## config.mk

```make
export PLATFORM = ihp-sg13g2
export DESIGN_NAME = core_dispatcher
export DESIGN_NICKNAME = d
export VERILOG_FILES = /design/src/rtl/core_dispatcher.sv
export SDC_FILE = /design/constraint.sdc
export NUM_CORES = 1
export LEC_CHECK = 0
export ABC_AREA = 1
export BUFFER_PORTS_ARGS = -buffer_cell sg13g2_buf_2
export CORE_MARGIN = 20
export CORE_UTILIZATION = 51
export DETAILED_ROUTE_END_ITERATION = 12
export GPL_TIMING_DRIVEN = 1
export PLACE_DENSITY = 0.79
export SLEW_MARGIN = 25
export SYNTH_ARGS = -nofsm -noshare
export SYNTH_HDL_FRONTEND = slang
export SYNTH_SLANG_ARGS = --single-unit
```

## constraint.sdc

```tcl
create_clock -name clk -period 2 [get_ports clk]
set_clock_uncertainty 0.1 [all_clocks]
set_input_delay 0.1 -clock clk [delete_from_list [all_inputs] [get_ports clk]]
set_output_delay 0.1 -clock clk [all_outputs]
set_load 0.005 [all_outputs]
```

## src/rtl/core_dispatcher.sv

```systemverilog
// -----------------------------------------------------------------------------
// core_dispatcher
//
// Hands incoming jobs to idle worker cores. A job is accepted only while the
// idle-core queue is non-empty; the head id is latched together with the job
// address, a one-hot start is raised towards that core until it acknowledges
// (or a wait budget runs out), and the queue head is then popped exactly once.
//
// Ports
//   clk             sole clock, rising edge
//   reset           synchronous, active-low reset
//   job_valid       job request pending
//   job_addr[31:0]  job entry address, valid with job_valid
//   job_ready       job accepted this cycle when job_valid is also high
//   current_id      head of the idle-core queue
//   current_valid   idle-core queue non-empty
//   current_consume one-cycle pop of the idle-core queue
//   core_start      one-hot start request to the selected core
//   core_addr[31:0] job address presented to the selected core
//   core_ack        per-core acknowledge of core_start
//   dispatch_count  acknowledged dispatches, wraps modulo 2^16
//   timeout_err     sticky: at least one dispatch was abandoned
// -----------------------------------------------------------------------------
module core_dispatcher #(
  parameter int CORES   = 4,
  parameter int TIMEOUT = 16
) (
  input  logic                     clk,
  input  logic                     reset,
  input  logic                     job_valid,
  input  logic [31:0]              job_addr,
  output logic                     job_ready,
  input  logic [$clog2(CORES)-1:0] current_id,
  input  logic                     current_valid,
  output logic                     current_consume,
  output logic [CORES-1:0]         core_start,
  output logic [31:0]              core_addr,
  input  logic [CORES-1:0]         core_ack,
  output logic [15:0]              dispatch_count,
  output logic                     timeout_err
);

  localparam int ID_W   = $clog2(CORES);
  // The counter only has to reach TIMEOUT-1, so $clog2(TIMEOUT) bits suffice.
  localparam int WAIT_W = (TIMEOUT > 1) ? $clog2(TIMEOUT) : 1;

  typedef enum logic [1:0] {
    ST_IDLE    = 2'd0,
    ST_START   = 2'd1,
    ST_RELEASE = 2'd2
  } state_t;

  state_t              state_r, state_s;
  logic [ID_W-1:0]     id_r, id_s;
  logic [31:0]         addr_r, addr_s;
  logic [WAIT_W-1:0]   wait_r, wait_s;
  logic [15:0]         count_r, count_s;
  logic                err_r, err_s;
  logic [CORES-1:0]    start_r, start_s;
  logic                consume_r, consume_s;
  logic                ready_s;
  logic                ack_hit_s;

  // Decode a core id into its one-hot start vector.
  function automatic logic [CORES-1:0] onehot(input logic [ID_W-1:0] idx);
    logic [CORES-1:0] vec;
    vec      = {CORES{1'b0}};
    vec[idx] = 1'b1;
    return vec;
  endfunction

  // Acceptance condition; gated by reset so the port reads 0 while reset is low.
  assign ready_s   = (state_r == ST_IDLE) && current_valid;
  assign job_ready = ready_s && reset;

  // Only the latched target may acknowledge; all other ack bits are ignored.
  assign ack_hit_s = core_ack[id_r];

  // Next-state, datapath and next-output decode.
  always_comb begin
    state_s   = state_r;
    id_s      = id_r;
    addr_s    = addr_r;
    wait_s    = wait_r;
    count_s   = count_r;
    err_s     = err_r;
    start_s   = {CORES{1'b0}};
    consume_s = 1'b0;

    case (state_r)
      ST_IDLE: begin
        if (job_valid && ready_s) begin
          state_s = ST_START;
          id_s    = current_id;
          addr_s  = job_addr;
          wait_s  = {WAIT_W{1'b0}};
        end else begin
          state_s = ST_IDLE;
        end
      end
      ST_START: begin
        // Ack is checked first so an ack on the last allowed cycle still counts.
        if (ack_hit_s) begin
          state_s = ST_RELEASE;
          count_s = count_r + 16'd1;
        end else if (wait_r == WAIT_W'(TIMEOUT - 1)) begin
          state_s = ST_RELEASE;
          err_s   = 1'b1;
        end else begin
          wait_s  = wait_r + WAIT_W'(1);
        end
      end
      ST_RELEASE: begin
        state_s = ST_IDLE;
      end
      default: begin
        state_s = ST_IDLE;
      end
    endcase

    // Outputs are registered from the next state so they align with it.
    if (state_s == ST_START) begin
      start_s = onehot(id_s);
    end else begin
      start_s = {CORES{1'b0}};
    end
    if (state_s == ST_RELEASE) begin
      consume_s = 1'b1;
    end else begin
      consume_s = 1'b0;
    end
  end

  // State, datapath and output registers with synchronous active-low reset.
  always_ff @(posedge clk) begin
    if (!reset) begin
      state_r   <= ST_IDLE;
      id_r      <= {ID_W{1'b0}};
      addr_r    <= 32'd0;
      wait_r    <= {WAIT_W{1'b0}};
      count_r   <= 16'd0;
      err_r     <= 1'b0;
      start_r   <= {CORES{1'b0}};
      consume_r <= 1'b0;
    end else begin
      state_r   <= state_s;
      id_r      <= id_s;
      addr_r    <= addr_s;
      wait_r    <= wait_s;
      count_r   <= count_s;
      err_r     <= err_s;
      start_r   <= start_s;
      consume_r <= consume_s;
    end
  end

  assign core_start      = start_r;
  assign current_consume = consume_r;
  assign core_addr       = addr_r;
  assign dispatch_count  = count_r;
  assign timeout_err     = err_r;

endmodule

```

## ihp-sg13g2_excerpts/config.mk

```make
# Some lines of ihp-sg13g2/config.mk
# A value set with ?= is a default, which the design's own settings replace.
export DONT_USE_CELLS += \
sg13g2_lgcp_1 \
sg13g2_sighold \
sg13g2_slgcp_1 \
sg13g2_dfrbp_2
export IO_PLACER_V ?= Metal2
export IO_PLACER_H ?= Metal3
export CORE_MARGIN ?= 17.5
export PLACE_DENSITY ?= 0.65
export MIN_ROUTING_LAYER    ?= Metal2
export MAX_ROUTING_LAYER    ?= Metal5
```

## ihp-sg13g2_excerpts/tech.lef

```lef
# Some lines of ihp-sg13g2/lef/sg13g2_tech.lef
LAYER Metal1
  TYPE ROUTING ;
  DIRECTION HORIZONTAL ;
  PITCH 0.42 ;
  WIDTH 0.16 ;
END Metal1
LAYER Metal2
  TYPE ROUTING ;
  DIRECTION VERTICAL ;
  PITCH 0.48 ;
  WIDTH 0.20 ;
END Metal2
LAYER Metal3
  TYPE ROUTING ;
  DIRECTION HORIZONTAL ;
  PITCH 0.42 ;
  WIDTH 0.20 ;
END Metal3
LAYER Metal4
  TYPE ROUTING ;
  DIRECTION VERTICAL ;
  PITCH 0.48 ;
  WIDTH 0.20 ;
END Metal4
LAYER Metal5
  TYPE ROUTING ;
  DIRECTION HORIZONTAL ;
  PITCH 0.42 ;
  WIDTH 0.20 ;
END Metal5
# Some lines of ihp-sg13g2/lef/sg13g2_stdcell.lef
SITE CoreSite
  CLASS CORE ;
  SIZE 0.48 BY 3.78 ;
END CoreSite
```

## ihp-sg13g2_excerpts/setRC.tcl

```tcl
# Some lines of ihp-sg13g2/setRC.tcl
# Resistance in kohm and capacitance in pF, per um of wire. Final timing uses extracted values instead.
set_layer_rc -layer Metal2 -resistance 2.53519E-03 -capacitance 1.69121E-04
set_layer_rc -layer Metal3 -resistance 1.54329E-03 -capacitance 1.82832E-04
set_layer_rc -layer Metal4 -resistance 6.31424E-04 -capacitance 1.66454E-04
set_layer_rc -layer Metal5 -resistance 6.84051E-04 -capacitance 8.57431E-05
set_wire_rc -signal -resistance 2.07259E-03 -capacitance 1.73072E-04
set_wire_rc -clock -resistance 2.48603E-03 -capacitance 1.44812E-04
```

## ihp-sg13g2_excerpts/cells.lib

```liberty
/* Parts of the Liberty data used for synthesis and timing (excerpt, values as in the source). It
   holds, for a selection of cell families, the type with the most total area after synthesis of the
   first run. Some cells of the worst setup path after synthesis of the first run are included.
   Delay tables are given for some arcs of that path. Further tables are examples, with their first
   few index points only. Other cells, attributes and tables are omitted. */
/* ihp-sg13g2/lib/sg13g2_stdcell_typ_1p20V_25C.lib */
library (sg13g2_stdcell_typ_1p20V_25C) {
  delay_model : table_lookup;
  capacitive_load_unit (1,pf);
  leakage_power_unit : "1pW";
  time_unit : "1ns";
  voltage_unit : "1V";
  nom_temperature : 25;
  nom_voltage : 1.2;
  operating_conditions (sg13g2_stdcell_typ_1p20V_25C) {
    process : 1;
    temperature : 25;
    voltage : 1.2;
  }
  lu_table_template (TIMING_DELAY_7x7ds1) {
    variable_1 : input_net_transition;
    variable_2 : total_output_net_capacitance;
  }
  power_lut_template (passive_POWER_7x1ds1) {
    variable_1 : input_transition_time;
  }
  cell (sg13g2_a21oi_1) {
    area : 9.072;
    cell_leakage_power : 114.477;
    pin (Y) {
      direction : "output";
      function : "!((A1*A2)+B1)";
    }
    pin (A1) {
      direction : "input";
      capacitance : 0.00301392;
    }
    pin (A2) {
      direction : "input";
      capacitance : 0.00304949;
    }
    pin (B1) {
      direction : "input";
      capacitance : 0.00287829;
    }
  }
  cell (sg13g2_dfrbpq_1) {
    area : 48.9888;
    cell_leakage_power : 510.516;
    pin (Q) {
      direction : "output";
      function : "IQ";
      timing () {
        related_pin : "CLK";
        timing_sense : non_unate;
        timing_type : rising_edge;
        cell_rise (TIMING_DELAY_7x7ds1) {
          index_1 ("0.0186, 0.0966, 0.174, 0.3294, 0.6408, 1.263, 2.5074");
          index_2 ("0.001, 0.0234, 0.039, 0.0648, 0.108, 0.18, 0.3");
          values ( \
            "0.156312, 0.221556, 0.264872, 0.336742, 0.456284, 0.655461, 0.98727", \
            "0.193883, 0.259702, 0.303134, 0.374646, 0.494267, 0.693571, 1.02603", \
            "0.219552, 0.28525, 0.328671, 0.400172, 0.519756, 0.718981, 1.05283", \
            "0.258003, 0.323679, 0.367198, 0.438686, 0.558207, 0.75734, 1.0894", \
            "0.313349, 0.378983, 0.422406, 0.494019, 0.613563, 0.812697, 1.14462", \
            "0.389671, 0.455303, 0.498808, 0.570266, 0.689911, 0.889149, 1.22102", \
            "0.492522, 0.55849, 0.601935, 0.673454, 0.793027, 0.992345, 1.32417" \
          );
        }
      }
    }
    pin (CLK) {
      direction : "input";
      capacitance : 0.00276968;
      internal_power () {
        rise_power (passive_POWER_7x1ds1) {
          index_1 ("0.0186, 0.0966");
          values ( \
            "0.0110468, 0.0106605" \
          );
        }
      }
    }
    pin (D) {
      direction : "input";
      capacitance : 0.00141962;
    }
    pin (RESET_B) {
      direction : "input";
      capacitance : 0.00508666;
    }
    ff (IQ,IQN) {
      clear : "RESET_B'";
      clocked_on : "CLK";
      next_state : "D";
    }
  }
  cell (sg13g2_inv_1) {
    area : 5.4432;
    cell_leakage_power : 63.0032;
    pin (Y) {
      direction : "output";
      function : "!(A)";
    }
    pin (A) {
      direction : "input";
      capacitance : 0.00286745;
    }
  }
  cell (sg13g2_nand4_1) {
    area : 10.8864;
    pin (Y) {
      direction : "output";
      function : "!(A*B*C*D)";
      timing () {
        related_pin : "A";
        timing_sense : negative_unate;
        timing_type : combinational;
        cell_fall (TIMING_DELAY_7x7ds1) {
          index_1 ("0.0186, 0.0966, 0.174, 0.3294, 0.6408, 1.263, 2.5074");
          index_2 ("0.001, 0.0234, 0.039, 0.0648, 0.108, 0.18, 0.3");
          values ( \
            "0.0571422, 0.23621, 0.358715, 0.560983, 0.899797, 1.46363, 2.40448", \
            "0.0832838, 0.269501, 0.392465, 0.595222, 0.934148, 1.49842, 2.43911", \
            "0.101703, 0.302745, 0.426483, 0.629321, 0.968394, 1.53301, 2.47339", \
            "0.128065, 0.362824, 0.492718, 0.69756, 1.03638, 1.60097, 2.54196", \
            "0.166688, 0.458366, 0.607765, 0.829731, 1.17673, 1.74079, 2.68016", \
            "0.222943, 0.598115, 0.783269, 1.04512, 1.43144, 2.02012, 2.9652", \
            "0.306275, 0.798252, 1.03454, 1.36326, 1.83016, 2.50546, 3.51282" \
          );
        }
      }
    }
    pin (A) {
      direction : "input";
      capacitance : 0.00287103;
    }
    pin (B) {
      direction : "input";
      capacitance : 0.00301034;
    }
    pin (C) {
      direction : "input";
      capacitance : 0.00302907;
    }
    pin (D) {
      direction : "input";
      capacitance : 0.00299934;
    }
  }
  cell (sg13g2_nor3_2) {
    area : 16.3296;
    pin (Y) {
      direction : "output";
      function : "!(A+B+C)";
      timing () {
        related_pin : "C";
        timing_sense : negative_unate;
        timing_type : combinational;
        cell_rise (TIMING_DELAY_7x7ds1) {
          index_1 ("0.0186, 0.0966, 0.174, 0.3294, 0.6408, 1.263, 2.5074");
          index_2 ("0.001, 0.0468, 0.078, 0.1296, 0.216, 0.36, 0.6");
          values ( \
            "0.0462979, 0.253526, 0.390759, 0.617562, 0.997037, 1.62928, 2.68308", \
            "0.0695274, 0.282839, 0.420789, 0.648393, 1.02916, 1.66096, 2.71514", \
            "0.0837911, 0.313448, 0.451341, 0.678827, 1.05892, 1.69223, 2.74592", \
            "0.103388, 0.372808, 0.514885, 0.74282, 1.1224, 1.75539, 2.80949", \
            "0.131708, 0.469908, 0.631673, 0.872589, 1.25616, 1.88833, 2.94145", \
            "0.171893, 0.606864, 0.806901, 1.08925, 1.50625, 2.1514, 3.20189", \
            "0.229713, 0.794729, 1.05377, 1.40776, 1.91268, 2.63493, 3.73142" \
          );
        }
      }
    }
    pin (A) {
      direction : "input";
      capacitance : 0.00575969;
    }
    pin (B) {
      direction : "input";
      capacitance : 0.0057518;
    }
    pin (C) {
      direction : "input";
      capacitance : 0.00557185;
    }
  }
}
```

The excerpt's cells in the synthesized netlist of the first run:

Instances and area
* dfrbpq_1: number 61, total area 2988.3 µm²
* a21oi_1: number 37, total area 335.7 µm²
* inv_1: number 54, total area 293.9 µm²
* nor3_2: number 3, total area 49.0 µm²
* nand4_1: number 3, total area 32.7 µm²
* types not in the excerpt (16): number 134, total area 1148.5 µm²
* all cells: number 292, total area 4848.1 µm²

Cell delays on the worst setup path before layout of the first run:

No wires, ideal clock.

* kind: reg-to-reg
* clock arrival at the launching flip-flop: 0.0000 ns

Arcs
* dfrbpq_1: timing arc CLK to Q, transitions rise to rise, slew at the input 0.0000 ns, fanout 3, output load 0.0174 pF, arc delay 0.1952 ns, output arrival 0.1952 ns
* nand2_1: timing arc A to Y, transitions rise to fall, slew at the input 0.0803 ns, fanout 1, output load 0.0029 pF, arc delay 0.0574 ns, output arrival 0.2526 ns
* nand3_1: timing arc B to Y, transitions fall to rise, slew at the input 0.0408 ns, fanout 2, output load 0.0057 pF, arc delay 0.0517 ns, output arrival 0.3042 ns
* nand3_1: timing arc B to Y, transitions rise to fall, slew at the input 0.0445 ns, fanout 7, output load 0.0223 pF, arc delay 0.1935 ns, output arrival 0.4978 ns
* nor3_2: timing arc C to Y, transitions fall to rise, slew at the input 0.2035 ns, fanout 4, output load 0.0118 pF, arc delay 0.1436 ns, output arrival 0.6414 ns
* nand4_1: timing arc A to Y, transitions rise to fall, slew at the input 0.1340 ns, fanout 3, output load 0.0111 pF, arc delay 0.1791 ns, output arrival 0.8205 ns
* nor3_2: timing arc C to Y, transitions fall to rise, slew at the input 0.1677 ns, fanout 5, output load 0.0175 pF, arc delay 0.1649 ns, output arrival 0.9854 ns
* nand3_1: timing arc A to Y, transitions rise to fall, slew at the input 0.1612 ns, fanout 2, output load 0.0084 pF, arc delay 0.1368 ns, output arrival 1.1221 ns
* nand2b_2: timing arc B to Y, transitions fall to rise, slew at the input 0.1134 ns, fanout 1, output load 0.0027 pF, arc delay 0.0442 ns, output arrival 1.1664 ns
* nor2b_2: timing arc B_N to Y, transitions rise to rise, slew at the input 0.0343 ns, fanout 1, output load 0.0014 pF, arc delay 0.0874 ns, output arrival 1.2538 ns

* data arrival time: 1.2538 ns
* required time: 1.7805 ns
* path slack: 0.5267 ns

==> impl_metrics.json, run 1 <==
{
  "dieHeight_um": 138,
  "holdPathEnd": "timeout_err$_SDFFE_PN0P_",
  "nWellTaps": 0,
  "ys_ff_latch": 61,
  "r2r_end": "dispatch_count[15]$_SDFFE_PN0P_",
  "nNetsFinal": 552,
  "overflow": 0,
  "p_clk_share_pct": 32.4,
  "tightest_slew_ns": 0.188,
  "cts_tree": "built",
  "grt_util_all_layers_pct": 7.98,
  "ir_worst_vdd_mv": 4.69,
  "wl_per_cell_um": 21.0,
  "outcome": "finished with violations",
  "cts_buffer_depth": 2,
  "crit_path_cell_trace": "nand3_1, nand3b_1, nor3_2, nand4_1, nor3_2, nand3_1, nand2b_2, nor2b_2",
  "row_count": 25,
  "worstPathArrival_ns": 1.69,
  "power_switching_mw": 0.452,
  "internal_power_mw": 2.44,
  "r2r_slack_ns": 0.42,
  "synthesis.area_mm2": 0.00485,
  "io_buffers": 96,
  "maxSlewViolCount": 0,
  "cts_sinks": 61,
  "final_common_cell": "buf_2",
  "violations": "max-fanout violations",
  "start_util_pct": 52.9,
  "place.gp.congestion": 0.560,
  "seqPwrFrac_pct": 60.1,
  "max_freq_mhz": 633,
  "holdCritStartpoint": "core_ack[2]",
  "drt_iter0_drc": 151,
  "dp_hpwl_um": 7850,
  "swShare_pct": 15.7,
  "routed_wl_um": 10700,
  "vias_per_cell": 4.88,
  "grt_antenna_before_repair": 0,
  "slew_headroom_pct": 92.5,
  "cp-end-kind": "flip-flop",
  "clk_latency_ns": 0.33,
  "first_pass_iters": 4,
  "syn2layout_area_growth_pct": 48.5,
  "powerDensity_mw_per_mm2": 401,
  "synth_flop_cell": "dfrbpq_1",
  "start_kind": "flip-flop",
  "cts_setup_buffers": 0,
  "ant_nets": 0,
  "dieArea_mm2": 0.0189,
  "cp_slowest_stage_delay_ns": 0.22,
  "yosys_warnings": 1,
  "drive_above_1_share_pct": 24.1,
  "numCtsBuffers": 17,
  "coreArea_mm2": 0.00916,
  "worst-path-max-fanout": 5,
  "h-tree-depth": 4,
  "max_cap_viol_count": 0,
  "drc": 0,
  "r2r_start": "dispatch_count[1]$_SDFFE_PN0P_",
  "clock_tree.root_cell": "buf_4",
  "final_cell_mix": "buf_2, dfrbpq_1, tiehi",
  "period_share_pct": 79.0,
  "setup_tns_ns": 0,
  "synthCells": 292,
  "min_path_type": "primary input to flip-flop",
  "power_mw": 2.89,
  "ys_types": 21,
  "ys_seq_area_share_pct": 61.6,
  "die_x_um": 138,
  "power_leakage_nw": 181,
  "cp_slowest_cell": "dfrbpq_1",
  "syn_area_per_cell_um2": 16.6,
  "cts_resized": 0,
  "holdPathStages": 6,
  "grt_pass1_vias": 2537,
  "grt_max_degree": 17,
  "path_class": "flip-flop to flip-flop",
  "fanout_violations": 1,
  "grt_pass1_wl_um": 16500,
  "combPwrFrac_pct": 7.5,
  "hold_viol_final": 0,
  "finalSetupViolations": 0,
  "fin_crit_ns": 1.58,
  "diodes": 0,
  "via_count": 2496,
  "r2r_cells": 8,
  "io_pins": 97,
  "rsz0062_at_grt": "false",
  "clkTransAtPathRegs_ns": 0.03,
  "critPathRequiredTime_ns": 2.11
}
-- worst max path at each step --
stage          slack (ns)                         endpoint                           start  depth (start not counted)
6_report             0.42  dispatch_count[15]$_SDFFE_PN0P_  dispatch_count[1]$_SDFFE_PN0P_                          8
3_5_place_dp         0.46  dispatch_count[15]$_SDFFE_PN0P_  dispatch_count[1]$_SDFFE_PN0P_                          8
5_1_grt              0.28  dispatch_count[15]$_SDFFE_PN0P_  dispatch_count[1]$_SDFFE_PN0P_                          8
2_1_floorplan        0.53  dispatch_count[15]$_SDFFE_PN0P_              id_r[0]$_SDFF_PN0_                          9
4_1_cts              0.41  dispatch_count[15]$_SDFFE_PN0P_  dispatch_count[1]$_SDFFE_PN0P_                          8
3_3_place_gp         0.51  dispatch_count[15]$_SDFFE_PN0P_  dispatch_count[1]$_SDFFE_PN0P_                          8
-- sequential cells by signal, summed over array words and instances (netlist names) --
| register | flops |
|---|---|
| core_addr | 32 |
| dispatch_count | 16 |
| core_start | 4 |
| wait_r | 4 |
| id_r | 2 |
| state_r | 2 |
| timeout_err | 1 |
-- layout make-up --
| cell class | count | area (um^2) |
|---|---|---|
| flip-flops and latches | 61 | 2990 |
| fillers | 366 | 1960 |
| clock inverters | 3 | 16.3 |
| inverters | 55 | 305 |
| tie cells | 61 | 443 |
| clock buffers | 17 | 392 |
| repair buffers | 153 | 1610 |
| multi-input cells | 161 | 1450 |
-- repair_timing --
item                                   in CTS  in global routing
hold buffers                               36                  0
endpoints found under the hold margin      43                  0
setup endpoints to repair                   0                  0
-- power by group through the flow --
| stage | clock (mW) | sequential [mW] | combinational (mW) |
|---|---|---|---|
| final | 0.935 | 1.74 | 0.217 |
| after detailed placement | 0 | 1.75 | 0.168 |
| after global placement | 0 | 1.75 | 0.163 |
| after CTS | 0.953 | 1.74 | 0.211 |
| after global routing | 1.00 | 1.74 | 0.239 |
| after floorplan | 0 | 1.75 | 0.0797 |
-- metal layers --
| metal | GRT usage, % | vias up | routed length, um |
|---|---|---|---|
| Metal1 | - | 1358 | - |
| Metal2 | 22.5 | 1097 | 6280 |
| Metal3 | 10.9 | 41 | 4180 |
| Metal4 | 0 | 0 | 272 |
| Metal5 | 0 | - | 0 |
-- worst max-delay path: cells and delay by family, from the launching register on --
family	cells	cell delay, ns
DFF	1	0.22
and+or+nand+nor	8	1.14
-- cell usage after synthesis, drive strengths merged (2+ instances only) --
library cell,instances,area share (%)
nor3,23,4.8
nand4,3,0.67
and3,2,0.52
nand3b,2,0.52
nand2,17,2.7
nor2b,7,1.5
a21oi,37,6.9
and2,3,0.56
o21ai,32,6.0
nand2b,2,0.49
inv,55,6.3
nor2,27,4.0
dfrbpq,61,62
buf,14,2.1
nand3,6,1.1
-- per-stage QoR --
stage | cell area, um^2 | instances | hold WS [ns] | worst slack (ns) | utilization, %
after global placement | 6210 | 455 | 0.164 | 0.506 | 67.7
after detailed placement | 6210 | 455 | 0.165 | 0.465 | 67.7
after floorplan | 5280 | 352 | 0.0994 | 0.527 | -
final | 7200 | 511 | 0.0921 | 0.420 | 78.6
after global routing | 7200 | 511 | 0.101 | 0.280 | 78.6
after CTS | 7200 | 511 | 0.0808 | 0.409 | 78.6
-- kinds of logic (layout without fill, tap and decap cells) --
family | after synthesis | after routing | synth area share [%]
other cells | 1 | 61 | 0.150
flops | 61 | 61 | 61.6
simple gates | 92 | 92 | 16.9
compound gates | 69 | 69 | 12.9
buf+inv | 69 | 228 | 8.38
No activity file was read; power rests on OpenSTA's default activity.
==> run 2, diff against run 1 <==
ABC_AREA = 0   (was 1)
CORE_UTILIZATION = 52   (was 51)
clock period = 1.5 ns   (was 2 ns; I/O delays follow)
==> impl_metrics.json, run 2 <==
{
  "outcome": "finished with violations",
  "violations": "max-fanout violations",
  "crit_path_cell_trace": "mux4_1, buf_1, nor3_1, a22oi_1, nor3_1",
  "syn2layout_area_growth_pct": 46.0,
  "dieHeight_um": 140,
  "fin_crit_ns": 1.34,
  "synth_most_common_cell": "dfrbpq_1",
  "start_util_pct": 54.9,
  "cp_slowest_cell": "mux4_1",
  "rsz0062_at_grt": "false",
  "synthesis.area_mm2": 0.00516,
  "syn_area_per_cell_um2": 17.7,
  "seqPwrFrac_pct": 59.6,
  "io_pins": 97,
  "register_area_mm2": 0.00299,
  "multi_input_area_mm2": 0.00195,
  "min_path_type": "primary input to flip-flop",
  "worst-path-max-fanout": 6,
  "critPathRequiredTime_ns": 1.58,
  "largest_reg_flops": 32,
  "period_share_pct": 89.0,
  "final_common_cell": "buf_2",
  "holdPathEnd": "core_addr[0]$_SDFFE_PN0P_",
  "row_count": 25,
  "route.metal3.wl_um": 4450,
  "swShare_pct": 15.5,
  "yosys_warnings": 1,
  "clk_latency_ns": 0.33,
  "power_switching_mw": 0.595,
  "dp_slack_ns": 0.221,
  "drt_iter0_drc": 163,
  "clkTransAtPathRegs_ns": 0.03,
  "cp_slowest_stage_delay_ns": 0.26,
  "hold_slack_ns": 0.0748,
  "grt_pass1_wl_um": 17800,
  "wl_metal4_um": 428,
  "vias_per_cell": 5.15,
  "fanout_violations": 1,
  "maxSlewViolCount": 0,
  "diodes": 0,
  "dieArea_mm2": 0.0195,
  "synthCells": 291,
  "final_cell_mix": "buf_2, dfrbpq_1, tiehi",
  "via_count": 2650,
  "io_buffers": 96,
  "routed_wl_um": 11700,
  "ys_ff_latch": 61,
  "tightest_slew_ns": 0.215,
  "grt_max_degree": 17,
  "synth_flop_cell": "dfrbpq_1",
  "grt_antenna_before_repair": 0,
  "fin_ws_ns": 0.164,
  "cts_buffer_depth": 2,
  "wl_per_cell_um": 22.7,
  "r2r_start": "id_r[0]$_SDFF_PN0_",
  "ant_nets": 0,
  "finalSetupViolations": 0,
  "die_x_um": 140,
  "drc": 0,
  "r2r_end": "core_start[0]$_SDFF_PN0_",
  "setup_tns_ns": 0,
  "power_mw": 3.83,
  "first_pass_iters": 4,
  "synth_top_cell_area_share_pct": 58.0,
  "start_kind": "flip-flop",
  "cts_setup_buffers": 0,
  "max_freq_mhz": 749,
  "power_leakage_nw": 171,
  "coreArea_mm2": 0.00939,
  "nFillCells": 380,
  "internal_power_mw": 3.23,
  "numCtsBuffers": 17,
  "drive_above_1_share_pct": 23.5,
  "grt_pass1_vias": 2631,
  "r2r_cells": 5,
  "worstPathArrival_ns": 1.42,
  "path_buf_inv": 1,
  "netlist_top_cells_count": "dfrbpq_1, a21oi_1, nand2_1",
  "synth_largest_area_cell": "dfrbpq_1",
  "powerDensity_mw_per_mm2": 508,
  "path_class": "flip-flop to flip-flop",
  "hold_viol_final": 0,
  "r2r_slack_ns": 0.16,
  "p_clk_share_pct": 32.9,
  "ys_types": 28,
  "crit_family": "simple AND/OR/NAND/NOR gates",
  "slew_headroom_pct": 91.4,
  "h-tree-depth": 4,
  "overflow": 0,
  "clock_tree.root_cell": "buf_4",
  "nNetsFinal": 556,
  "wl_metal2_um": 6830,
  "ir_worst_vdd_mv": 3.73,
  "cts_tree": "built",
  "synth_area_leaders": "dfrbpq_1, a21oi_1, nand2b_1",
  "combPwrFrac_pct": 7.4,
  "grt_util_all_layers_pct": 8.39,
  "max_cap_viol_count": 0,
  "holdCritStartpoint": "job_valid",
  "dp_hpwl_um": 8380,
  "critPathMostFrequentCell": "nor3_1",
  "place.gp.congestion": 0.541,
  "cp-end-kind": "flip-flop",
  "ys_seq_area_share_pct": 58.0,
  "holdPathStages": 4,
  "nWellTaps": 0,
  "cts_sinks": 61
}
==> run 2: power by group through the flow <==
stage | registers (mW) | clock network [mW] | logic [mW]
floorplan | 2.30 | 0 | 0.118
global placement | 2.30 | 0 | 0.214
detailed placement | 2.30 | 0 | 0.219
CTS | 2.28 | 1.28 | 0.278
global route | 2.28 | 1.35 | 0.311
finish | 2.28 | 1.26 | 0.285
==> run 2: area by class of cell <==
class | count | share of cell area [%]
clock buffers | 17 | 5.21
clock inverters | 3 | 0.217
tie cells | 61 | 5.88
inverters | 12 | 0.868
multi-input cells | 201 | 25.9
flip-flops and latches | 61 | 39.7
repair buffers | 160 | 22.3
==> run 2: metal layers <==
layer   track usage [%]  part of all wire, %  up-vias
Metal1                -                    -     1415
Metal2             23.7                   58     1176
Metal3             11.3                   38       59
Metal4            0.192                  3.7        0
Metal5                0                    0        -
==> run 2: through the flow <==
| stage | cell area [um^2] | util, % | cells |
|---|---|---|---|
| after global routing | 7530 | 80.2 | 515 |
| after CTS | 7530 | 80.2 | 515 |
| after floorplan | 5590 | - | 351 |
| after detailed placement | 6530 | 69.6 | 459 |
| after global placement | 6530 | 69.6 | 459 |
| final | 7530 | 80.2 | 515 |
==> run 2: how the worst max path moves through the flow <==
| stage | endpoint | from | slack [ns] | depth (start not counted) |
|---|---|---|---|---|
| 5_1_grt | core_start[0]$_SDFF_PN0_ | id_r[0]$_SDFF_PN0_ | 0.09 | 5 |
| 4_1_cts | core_start[0]$_SDFF_PN0_ | id_r[0]$_SDFF_PN0_ | 0.16 | 5 |
| 3_5_place_dp | core_start[3]$_SDFF_PN0_ | id_r[0]$_SDFF_PN0_ | 0.22 | 5 |
| 2_1_floorplan | dispatch_count[11]$_SDFFE_PN0P_ | dispatch_count[3]$_SDFFE_PN0P_ | 0.30 | 4 |
| 6_report | core_start[0]$_SDFF_PN0_ | id_r[0]$_SDFF_PN0_ | 0.16 | 5 |
| 3_3_place_gp | dispatch_count[4]$_SDFFE_PN0P_ | id_r[0]$_SDFF_PN0_ | 0.25 | 5 |
==> run 2: cell families after synthesis <==
group                  count (synthesis)  share of synthesized area [%]
AO/OA/AOI/OAI                         52                           9.29
XOR/XNOR                               4                           1.13
buffers and inverters                 28                           4.15
flip-flops                            61                           58.0
multiplexers                           9                           3.55
other                                  1                          0.141
AND/OR/NAND/NOR                      136                           23.8
==> run 2: timing repair <==
item	CTS	global route
endpoints found under the hold margin	47	0
hold buffers	36	0
resized for setup	0	0
==> run 2: worst min-delay path: cells and delay by family <==
family                 cells  cell delay [ns]
buffers and inverters      1             0.06
AND/OR/NAND/NOR            2             0.23
AO/OA/AOI/OAI              1             0.07
==> run 3, diff against run 2 <==
PLACE_DENSITY = 0.88   (was 0.79)
==> impl_metrics.json, run 3 (synthesis results as in run 2) <==
{
  "finalSetupViolations": 0,
  "fin_util_pct": 80.2,
  "coreArea_mm2": 0.00939,
  "max_cap_viol_count": 0,
  "outcome": "finished with violations",
  "numCtsBuffers": 17,
  "nNetsFinal": 558,
  "fin_ws_ns": 0.131,
  "register_area_mm2": 0.00299,
  "drive_above_1_share_pct": 23.4,
  "tightest_slew_ns": 0.211,
  "path_class": "flip-flop to flip-flop",
  "period_share_pct": 91.3,
  "swShare_pct": 15.5,
  "row_count": 25,
  "seqPwrFrac_pct": 59.7,
  "slew_headroom_pct": 91.6,
  "grt_antenna_before_repair": 0,
  "r2r_slack_ns": 0.13,
  "cts_buffer_depth": 2,
  "io_pins": 97,
  "place.gp.congestion": 0.525,
  "numPlacedInstances": 462,
  "via_count": 2738,
  "overflow": 0,
  "die_x_um": 140,
  "rsz0062_at_grt": "false",
  "power_leakage_nw": 173,
  "cts_tree": "built",
  "hold_viol_final": 0,
  "nFillCells": 374,
  "final_cell_mix": "buf_2, dfrbpq_1, tiehi",
  "layout.cells.non_filler": 517,
  "combPwrFrac_pct": 7.5,
  "diodes": 0,
  "r2r_start": "state_r[1]$_SDFF_PN0_",
  "nWellTaps": 0,
  "critPathRequiredTime_ns": 1.59,
  "p_clk_share_pct": 32.7,
  "hold_slack_ns": 0.0479,
  "power_switching_mw": 0.593,
  "max_freq_mhz": 730,
  "clkTransAtPathRegs_ns": 0.03,
  "min_path_type": "primary input to flip-flop",
  "setup_tns_ns": 0,
  "violations": "max-fanout violations",
  "dieHeight_um": 140,
  "vias_per_cell": 5.30,
  "first_pass_iters": 4,
  "dp_hpwl_um": 8820,
  "grt_max_degree": 17,
  "final_common_cell": "buf_2",
  "cp-end-kind": "flip-flop",
  "start_kind": "flip-flop",
  "cts_sinks": 61,
  "maxSlewViolCount": 0,
  "internal_power_mw": 3.23,
  "clk_latency_ns": 0.32,
  "dp_slack_ns": 0.127,
  "fanout_violations": 1,
  "largest_reg_flops": 32,
  "routed_wl_um": 12100,
  "powerDensity_mw_per_mm2": 508,
  "crit_start": "state_r[1]$_SDFF_PN0_",
  "dieArea_mm2": 0.0195,
  "worst-path-max-fanout": 8,
  "multi_input_area_mm2": 0.00195,
  "ant_nets": 0,
  "drt_iter0_drc": 226,
  "h-tree-depth": 4,
  "cts_setup_buffers": 0,
  "grt_pass1_vias": 2698,
  "grt_pass1_wl_um": 18300,
  "fin_crit_ns": 1.37,
  "start_util_pct": 54.9,
  "holdCritStartpoint": "current_valid",
  "postPlaceCellArea_mm2": 0.00655,
  "ir_worst_vdd_mv": 9.01,
  "worstPathArrival_ns": 1.46,
  "syn2layout_area_growth_pct": 46.0,
  "drc": 0,
  "io_buffers": 96,
  "final_area_mm2": 0.00753,
  "grt_util_all_layers_pct": 8.66,
  "clock_tree.root_cell": "buf_4",
  "power_mw": 3.82,
  "wl_per_cell_um": 23.5
}
run 3: changes by cell type in the layout (fill, tap and decap cells not counted):
cell           change
buf_4              -1
and3_1             -1
buf_1              +4
and3_2             +1
dlygate4sd3_1      -1
run 3: area by class of cell:
cell class | instances | area share (%)
inverter | 12 | 0.868
multi-input combinational | 201 | 25.9
clock buffer | 17 | 5.21
tie | 61 | 5.88
timing repair buffer | 162 | 22.3
sequential | 61 | 39.7
clock inverter | 3 | 0.217
run 3: critical path, cell delays in order, from the launching register on:
cell	delay, ns
dfrbpq_1	0.20
nor2_1	0.10
and3_2	0.23
buf_2	0.15
buf_1	0.16
buf_1	0.14
nand2_1	0.07
a21oi_1	0.09
run 3: power groups by stage:
| stage | sequential [mW] | combinational [mW] | clock, mW |
|---|---|---|---|
| after floorplan | 2.30 | 0.118 | 0 |
| final | 2.28 | 0.288 | 1.25 |
| after CTS | 2.28 | 0.279 | 1.28 |
| after global routing | 2.28 | 0.314 | 1.34 |
| after global placement | 2.30 | 0.214 | 0 |
| after detailed placement | 2.30 | 0.221 | 0 |
run 3: path summary, 6_finish.rpt:
path | to | cells past startpoint
setup / recovery | core_addr[4]$_SDFFE_PN0P_ | 7
hold / removal | core_start[0]$_SDFF_PN0_ | 4
setup reg to reg | core_addr[4]$_SDFFE_PN0P_ | 7
hold reg to reg | timeout_err$_SDFFE_PN0P_ | 2
run 3: what timing repair did:
item,4_1_cts,5_1_grt
hold buffers,35,0
endpoints found under the hold margin,48,0
gates resized for setup,0,1
endpoints found under the setup margin,0,3
run 3: metal layers:
metal	share of wire (%)	global-route usage, %	vias up	routed length [um]
Metal5	0.35	0	-	43
Metal2	60	26.3	1222	7310
Metal1	-	-	1421	-
Metal3	34	10.5	90	4180
Metal4	4.9	0	5	595
